==> src/rtl/trng_ctrl.sv <==
// Entropy-unit sequencer: warm-up, von-Neumann bit packing into bytes, online health tests.
// Byte valid on the edge sampling the 8th strobe; o_valid/o_data hold until i_ready, strobes dropped meanwhile.
module trng_ctrl #(
   parameter int unsigned WARMUP_CYCLES = 16,
   parameter int unsigned REP_LIMIT     = 64,
   parameter int unsigned TIMEOUT       = 1023
) (
   input  logic       i_clk,
   input  logic       i_rst_n,
   input  logic       i_start,
   output logic       o_ent_en,
   input  logic       i_ent_chain_done,
   input  logic       i_raw,
   input  logic       i_bit,
   input  logic       i_bit_valid,
   output logic [7:0] o_data,
   output logic       o_valid,
   input  logic       i_ready,
   output logic       o_busy,
   output logic [1:0] o_err,
   input  logic       i_err_clr
);

   localparam int unsigned WW = $clog2(WARMUP_CYCLES + 1);
   localparam int unsigned RW = $clog2(REP_LIMIT + 1);
   localparam int unsigned TW = $clog2(TIMEOUT + 1);

   typedef enum logic [2:0] {S_IDLE, S_WARMUP, S_COLLECT, S_HOLD, S_FAULT} state_t;

   state_t        state_q;
   logic [WW-1:0] warm_cnt_q;
   logic [RW-1:0] rep_cnt_q;
   logic [TW-1:0] to_cnt_q;
   logic [2:0]    bit_cnt_q;
   logic [6:0]    sr_q;
   logic          raw_q;
   logic [7:0]    data_q;
   logic          valid_q;
   logic          ent_en_q;
   logic          busy_q;
   logic [1:0]    err_q;

   logic [WW-1:0] warm_cnt_d;
   logic [RW-1:0] rep_cnt_d;
   logic [TW-1:0] to_cnt_d;
   logic          rep_fail;
   logic          to_fail;

   // Warm-up count starts on the first chain_done and then runs freely.
   always_comb begin
      warm_cnt_d = warm_cnt_q;
      if (i_ent_chain_done || warm_cnt_q != '0)
         warm_cnt_d = warm_cnt_q + WW'(1);
      rep_cnt_d = RW'(1);
      if (i_raw == raw_q)
         rep_cnt_d = (rep_cnt_q == RW'(REP_LIMIT)) ? rep_cnt_q : rep_cnt_q + RW'(1);
      to_cnt_d = i_bit_valid ? '0 : to_cnt_q + TW'(1);
      rep_fail = (rep_cnt_d == RW'(REP_LIMIT));
      to_fail  = (to_cnt_d == TW'(TIMEOUT));
   end

   always_ff @(posedge i_clk or negedge i_rst_n) begin
      if (!i_rst_n) begin
         state_q    <= S_IDLE;
         warm_cnt_q <= '0;
         rep_cnt_q  <= '0;
         to_cnt_q   <= '0;
         bit_cnt_q  <= '0;
         sr_q       <= '0;
         raw_q      <= 1'b0;
         data_q     <= '0;
         valid_q    <= 1'b0;
         ent_en_q   <= 1'b0;
         busy_q     <= 1'b0;
         err_q      <= '0;
      end else begin
         raw_q <= i_raw;
         case (state_q)
            S_IDLE: begin
               if (i_start) begin
                  state_q    <= S_WARMUP;
                  ent_en_q   <= 1'b1;
                  busy_q     <= 1'b1;
                  warm_cnt_q <= '0;
               end
            end
            S_WARMUP: begin
               if (!i_start) begin
                  state_q    <= S_IDLE;
                  ent_en_q   <= 1'b0;
                  busy_q     <= 1'b0;
                  warm_cnt_q <= '0;
               end else if (warm_cnt_d == WW'(WARMUP_CYCLES)) begin
                  state_q    <= S_COLLECT;
                  warm_cnt_q <= '0;
                  rep_cnt_q  <= RW'(1);
                  to_cnt_q   <= '0;
                  bit_cnt_q  <= '0;
                  sr_q       <= '0;
               end else begin
                  warm_cnt_q <= warm_cnt_d;
               end
            end
            S_COLLECT: begin
               // A health fault outranks both an abort and a completing byte.
               if (rep_fail || to_fail) begin
                  state_q   <= S_FAULT;
                  err_q     <= err_q | {to_fail, rep_fail};
                  ent_en_q  <= 1'b0;
                  busy_q    <= 1'b0;
                  rep_cnt_q <= '0;
                  to_cnt_q  <= '0;
                  bit_cnt_q <= '0;
                  sr_q      <= '0;
               end else if (!i_start) begin
                  state_q   <= S_IDLE;
                  ent_en_q  <= 1'b0;
                  busy_q    <= 1'b0;
                  rep_cnt_q <= '0;
                  to_cnt_q  <= '0;
                  bit_cnt_q <= '0;
                  sr_q      <= '0;
               end else begin
                  rep_cnt_q <= rep_cnt_d;
                  to_cnt_q  <= to_cnt_d;
                  if (i_bit_valid) begin
                     sr_q <= {sr_q[5:0], i_bit};
                     if (bit_cnt_q == 3'd7) begin
                        data_q    <= {sr_q, i_bit};
                        valid_q   <= 1'b1;
                        bit_cnt_q <= '0;
                        state_q   <= S_HOLD;
                     end else begin
                        bit_cnt_q <= bit_cnt_q + 3'd1;
                     end
                  end
               end
            end
            S_HOLD: begin
               if (i_ready) begin
                  valid_q <= 1'b0;
                  if (i_start) begin
                     state_q   <= S_COLLECT;
                     rep_cnt_q <= RW'(1);
                     to_cnt_q  <= '0;
                     sr_q      <= '0;
                  end else begin
                     state_q  <= S_IDLE;
                     ent_en_q <= 1'b0;
                     busy_q   <= 1'b0;
                  end
               end
            end
            S_FAULT: begin
               if (i_err_clr) begin
                  err_q   <= '0;
                  state_q <= S_IDLE;
               end
            end
            default: state_q <= S_IDLE;
         endcase
      end
   end

   assign o_ent_en = ent_en_q;
   assign o_data   = data_q;
   assign o_valid  = valid_q;
   assign o_busy   = busy_q;
   assign o_err    = err_q;

endmodule
==> config.mk <==
export PLATFORM = ihp-sg13g2
export DESIGN_NAME = trng_ctrl
export DESIGN_NICKNAME = d
export VERILOG_FILES = /design/src/rtl/trng_ctrl.sv
export SDC_FILE = /design/constraint.sdc
export NUM_CORES = 1
export LEC_CHECK = 0
export BUFFER_PORTS_ARGS = -buffer_cell sg13g2_buf_2
export CAP_MARGIN = 5
export CORE_UTILIZATION = 35
export DETAILED_ROUTE_END_ITERATION = 6
export PLACE_DENSITY = 0.6
export SYNTH_ARGS = -nofsm -noshare
export SYNTH_HDL_FRONTEND = slang
export SYNTH_SLANG_ARGS = --single-unit
==> constraint.sdc <==
create_clock -name i_clk -period 2.6 [get_ports i_clk]
set_input_delay 0 -clock i_clk [delete_from_list [all_inputs] [get_ports i_clk]]
set_output_delay 0 -clock i_clk [all_outputs]
set_load 0.005 [all_outputs]
==> results of run 1 <==
cell families (layout without fill, tap and decap cells):
group	count (synthesis)	in the layout	synth area share
AOI/OAI and AO/OA	71	71	0.151
DFF	49	49	0.521
buffers and inverters	30	78	0.0469
muxes	10	10	0.0394
xor gates and xnor gates	2	2	0.00630
and+or+nand+nor	119	119	0.235
routing by layer:
layer / vias up / routed length (um) / GRT usage
Metal1: 1121 / - / -
Metal2: 955 / 3860 / 0.120
Metal3: 32 / 3490 / 0.0790
Metal4: 0 / 165 / 0
Metal5: - / 0 / 0
state kept, by name, summed over array words and instances, names as in the netlist:
name and count:
o_busy 1, raw_q 1, to_cnt_q 10, state_q 3, warm_cnt_q 5, rep_cnt_q 7
o_err 2, o_ent_en 1, o_data 8, sr_q 7, o_valid 1, bit_cnt_q 3
area by class of cell:
type	instances	area (um^2)	share of cell area
Sequential cell	49	2400	0.475
Multi-Input combinational cell	202	1990	0.394
Clock inverter	7	38.1	0.00753
Inverter	20	109	0.0215
Clock buffer	9	131	0.0258
Timing Repair Buffer	42	388	0.0768
report_power, final:
part | total (mW) | switching (mW) | internal (mW)
sequential | 1.21 | 0.0656 | 1.14
clock | 0.308 | 0.172 | 0.136
combinational | 0.330 | 0.204 | 0.127
total | 1.85 | 0.442 | 1.41
final timing paths:
| kind | end | from | cells after the start | slack, ns |
|---|---|---|---|---|
| max | o_data[0] | to_cnt_q[3] | 7 | 0.97 |
| min | o_busy | i_start | 3 | 0.02 |
| max reg2reg | o_data[0] | to_cnt_q[3] | 7 | 0.97 |
| min reg2reg | rep_cnt_q[6] | rep_cnt_q[6] | 2 | 0.29 |
| max in group asynchronous | o_data[7] | i_rst_n | 5 | 1.54 |
| min in group asynchronous | sr_q[0] | i_rst_n | 2 | 0.31 |
metrics by stage:
stage / hold WS (ns) / util / area [um^2] / total power, mW / worst slack (ns)
6_report: 0.0232 / 0.404 / 5060 / 1.85 / 0.968
5_1_grt: 0.0246 / 0.404 / 5060 / 1.95 / 0.783
4_1_cts: 0.0121 / 0.404 / 5060 / 1.86 / 0.968
3_5_place_dp: 0.106 / 0.384 / 4810 / 1.55 / 0.978
3_3_place_gp: 0.104 / 0.384 / 4810 / 1.55 / 0.999
2_1_floorplan: 0.0322 / - / 4610 / 1.46 / 1.39
synth_stat cells, drive strengths merged:
library cell | instances | share of area
a21o | 11 | 0.030
a21oi | 19 | 0.037
a221oi | 1 | 0.0032
a22oi | 4 | 0.0094
and2 | 4 | 0.0079
and3 | 2 | 0.0055
and4 | 2 | 0.0063
buf | 10 | 0.023
dfrbpq | 49 | 0.52
inv | 20 | 0.024
mux2 | 10 | 0.039
nand2 | 34 | 0.054
nand2b | 3 | 0.0059
nand3 | 19 | 0.037
nand3b | 3 | 0.0083
nand4 | 6 | 0.014
nor2 | 13 | 0.021
nor2b | 7 | 0.015
nor3 | 10 | 0.020
nor4 | 9 | 0.024
o21ai | 36 | 0.071
or2 | 4 | 0.0079
or3 | 1 | 0.0028
or4 | 2 | 0.0063
xnor2 | 2 | 0.0063
what timing repair did:
action / CTS / global route
hold buffers: 5 / 0
resized for setup: 0 / 0
endpoints found under the hold margin: 6 / 0
setup buffers: 0 / 0
worst max-delay path, cell delays in order (launching register included):
cell and delay [ns]:
dfrbpq_1 0.24, nand4_1 0.24, nor4_1 0.22, nor2b_2 0.21, nor4_2 0.10, nand2_1 0.06, buf_1 0.23, mux2_1 0.22
==> flow_metrics.py, run 1 <==
metrics = {
    "sta": {
        "drv_slew": 0,
        "skew_ns": 0.00713,
        "rsz0062_at_grt": "no",
        "drv_fanout": 0,
        "worst-slew-pin-transition_ns": 0.383,
        "finalCritPeriodShare": 0.628,
        "setup_tns_ns": 0,
        "timing.slew.headroom": 0.847,
        "setup_viol": 0,
        "post-route-min-period_ns": 1.63,
        "hold_violations": 0,
        "clock.fmax_ghz": 0.613,
    },
    "drt": {
        "drtAntennaViolNets": 0,
        "routed_wl_um": 7520,
        "wl_per_cell_um": 22.8,
        "vias_per_cell": 6.41,
        "first_pass_iters": 4,
        "drc": 0,
        "routed-via-count": 2108,
        "drtIter0Drc": 115,
    },
    "cells_and_area": {
        "layout_common_cells": "49 x dfrbpq_1, 36 x o21ai_1, 34 x nand2_1",
        "layout-drive-gt1-share": 0.100,
        "insertedDiodeCount": 0,
        "nFillCells": 791,
        "fin_cells": 329,
        "synthToLayoutAreaGrowth_pct": 9.77,
        "final_common_cell": "dfrbpq_1",
        "fin_nets": 333,
    },
    "yosys": {
        "avgSynthCellArea_um2": 16.4,
        "yosysSeqAreaShare": 0.521,
        "synthCells": 281,
        "ys_types": 30,
        "netlist_area_mm2": 0.00461,
        "synth_seq_cells": 49,
        "synth_fp_nets": 290,
        "yosys_warnings": 1,
    },
    "clock_tree": {
        "clk_pin_slew_worst_paths_ns": 0.05,
        "clock_path_buffers": 2,
        "cts_made_buffers": 9,
        "clk_latency_ns": 0.23,
        "htreeDepth": 3,
        "cts.sinks": 49,
        "clockRootBuffer": "buf_4",
        "cts_tree": "built",
    },
    "placement": {
        "gp_congestion": 0.447,
        "dp.cells": 308,
        "numPortBuffers": 21,
        "place_hpwl_um": 5530,
    },
    "setup_path": {
        "setup.worst_path.start_class": "flip-flop",
        "worstSetupPathType": "reg -> reg",
        "path_max_fanout": 8,
        "cp.required_ns": 2.72,
        "critical_path_arrival_ns": 1.75,
        "endpoint_kind": "flip-flop",
    },
    "floorplanning": {
        "coreArea_mm2": 0.0125,
        "ioPinCount": 22,
        "die_y_um": 150,
        "num_rows": 29,
        "die-area_mm2": 0.0224,
        "nWellTaps": 0,
        "die_width_um": 150,
        "initial_core_util": 0.368,
    },
    "min_path": {
        "hold_class": "in -> reg",
    },
    "power": {
        "leakagePower_nw": 484,
        "p_per_area_mw_per_mm2": 365,
        "ir_worst_vdd_v": 0.00328,
    },
    "run_status": {
        "status": "finished, final reports clean",
    },
    "global_route": {
        "grt_max_degree": 9,
        "antenna_found_initial": 0,
        "grt_pass1_wl_um": 12500,
        "overflow": 0,
        "grt_pass1_vias": 2129,
        "gr-usage-all-layers": 0.0486,
    },
    "run": {
        "drv_cap": 0,
    },
}
(Power assumes the default switching activity.)
==> run 2: changes to the inputs <==
clock period = 1.6 ns   (was 2.6 ns; I/O delays follow)
==> run 2 against run 1 <==
  * Clock power is 63% higher
  * Final area up 2.4%
  * Core utilization rose by 0.97 points
  * Largest cell class unchanged
==> flow_metrics.py, run 2 (same netlist as run 1, synthesis figures left out) <==
metrics = {
    "clock_tree": {
        "clockRootBuffer": "buf_4",
        "clk_latency_ns": 0.23,
        "cts.sinks": 49,
        "htreeDepth": 3,
        "clk_pin_slew_worst_paths_ns": 0.05,
        "cts_made_buffers": 9,
        "clock_path_buffers": 2,
        "cts_tree": "built",
    },
    "sta": {
        "drv_fanout": 0,
        "finalCritPeriodShare": 0.901,
        "worst-slew-pin-transition_ns": 0.290,
        "hold_violations": 0,
        "timing.slew.headroom": 0.884,
        "layout_setup_ws_ns": 0.158,
        "drv_slew": 0,
        "setup_viol": 0,
        "clock.fmax_ghz": 0.694,
        "whs_ns": 0.0356,
        "skew_ns": 0.00609,
        "post-route-min-period_ns": 1.44,
        "setup_tns_ns": 0,
        "rsz0062_at_grt": "no",
    },
    "placement": {
        "numPortBuffers": 21,
        "place_ws_ns": 0.167,
        "place_area_mm2": 0.00491,
        "gp_congestion": 0.445,
        "dp.cells": 318,
        "place_hpwl_um": 5620,
    },
    "setup_path": {
        "critPathTopFamily": "buffers and inverters",
        "endpoint_kind": "flip-flop",
        "cp.required_ns": 1.71,
        "setup.worst_path.start_class": "input pin",
        "worstSetupPathType": "in -> reg",
        "r2r_end": "o_data[3]",
        "reg2reg_depth": 7,
        "startpoint": "i_raw",
        "path_max_fanout": 8,
        "path_common_cell": "buf_2",
        "cp_cell_sequence": "dlygate4sd3_1, buf_2, xnor2_1, and4_1, a21o_1, nor4_2, nand2_1, buf_2, mux2_1",
        "crit_end": "o_data[3]",
        "critical_path_arrival_ns": 1.56,
        "critPathSlowestCell": "dlygate4sd3_1",
        "critPathMaxStageDelay_ns": 0.36,
        "worstPathBufferInverterCount": 3,
        "path_depth": 9,
        "regToRegSetupSlack_ns": 0.16,
        "reg2reg_from": "rep_cnt_q[0]",
    },
    "cells_and_area": {
        "fin_cells": 341,
        "seqCellArea_mm2": 0.00240,
        "nFillCells": 752,
        "insertedDiodeCount": 0,
        "multi_input_area_mm2": 0.00199,
        "final_common_cell": "dfrbpq_1",
        "fin_nets": 345,
        "layout_common_cells": "49 x dfrbpq_1, 36 x o21ai_1, 34 x nand2_1",
        "synthToLayoutAreaGrowth_pct": 12.4,
        "largest_register_ffs": 10,
        "fin_util": 0.414,
        "layout-drive-gt1-share": 0.111,
        "design_area_mm2": 0.00518,
        "regMostFlops": "to_cnt_q",
    },
    "drt": {
        "drc": 0,
        "routed_wl_um": 7650,
        "routed-via-count": 2153,
        "vias_per_cell": 6.31,
        "drtAntennaViolNets": 0,
        "wl_per_cell_um": 22.4,
        "first_pass_iters": 4,
        "drtIter0Drc": 176,
    },
    "floorplanning": {
        "ioPinCount": 22,
        "die_width_um": 150,
        "num_rows": 29,
        "coreArea_mm2": 0.0125,
        "nWellTaps": 0,
        "die_y_um": 150,
        "die-area_mm2": 0.0224,
        "initial_core_util": 0.368,
    },
    "min_path": {
        "hold_class": "in -> reg",
    },
    "power": {
        "p_per_area_mw_per_mm2": 592,
        "leakagePower_nw": 485,
        "ir_worst_vdd_v": 0.00654,
        "finalPower_mw": 3.07,
    },
    "global_route": {
        "grt_max_degree": 9,
        "grt_pass1_wl_um": 12700,
        "gr-usage-all-layers": 0.0489,
        "overflow": 0,
        "grt_pass1_vias": 2230,
        "antenna_found_initial": 0,
    },
    "run": {
        "drv_cap": 0,
    },
    "run_status": {
        "status": "finished, final reports clean",
    },
}
==> run 2: worst min-delay path by stage <==
stage | to | depth (start not counted) | startpoint | slack, ns
floorplan | raw_q | 0 | i_raw | 0.03
global placement | raw_q | 1 | i_raw | 0.10
detailed placement | raw_q | 1 | i_raw | 0.11
CTS | sr_q[0] | 1 | i_rst_n | 0.007
global route | o_busy | 3 | i_start | 0.02
finish | o_busy | 3 | i_start | 0.04
==> run 2: tightest hold or removal path, cell delays in order <==
cell and delay (ns):
buf_2 0.10, nand3b_1 0.07, a21oi_1 0.06
==> run 2: timing repair <==
action | in CTS | in global routing
setup buffers | 0 | 2
resized for setup | 0 | 0
endpoints found under the hold margin | 5 | 4
hold buffers | 4 | 1
setup endpoints to repair | 0 | 5
==> run 2: area by class of cell <==
class                   instances  share of cell area
clock inverters                 7             0.00736
multi-input cells             202               0.384
inverters                      20              0.0210
flip-flops and latches         49               0.464
clock buffers                   9              0.0252
repair buffers                 54              0.0985
==> run 2: power by group <==
part,total [mW],switching [mW],internal [mW]
clock,0.503,0.282,0.221
combinational,0.609,0.357,0.252
sequential,1.95,0.0969,1.86
total,3.07,0.736,2.33
==> run 2: layer usage <==
metal	global-route usage	wire length, um	vias to the layer above	share of wire
Metal2	0.118	3870	978	0.51
Metal5	0	0	-	0
Metal4	0	129	0	0.017
Metal1	-	-	1144	-
Metal3	0.0814	3650	31	0.48
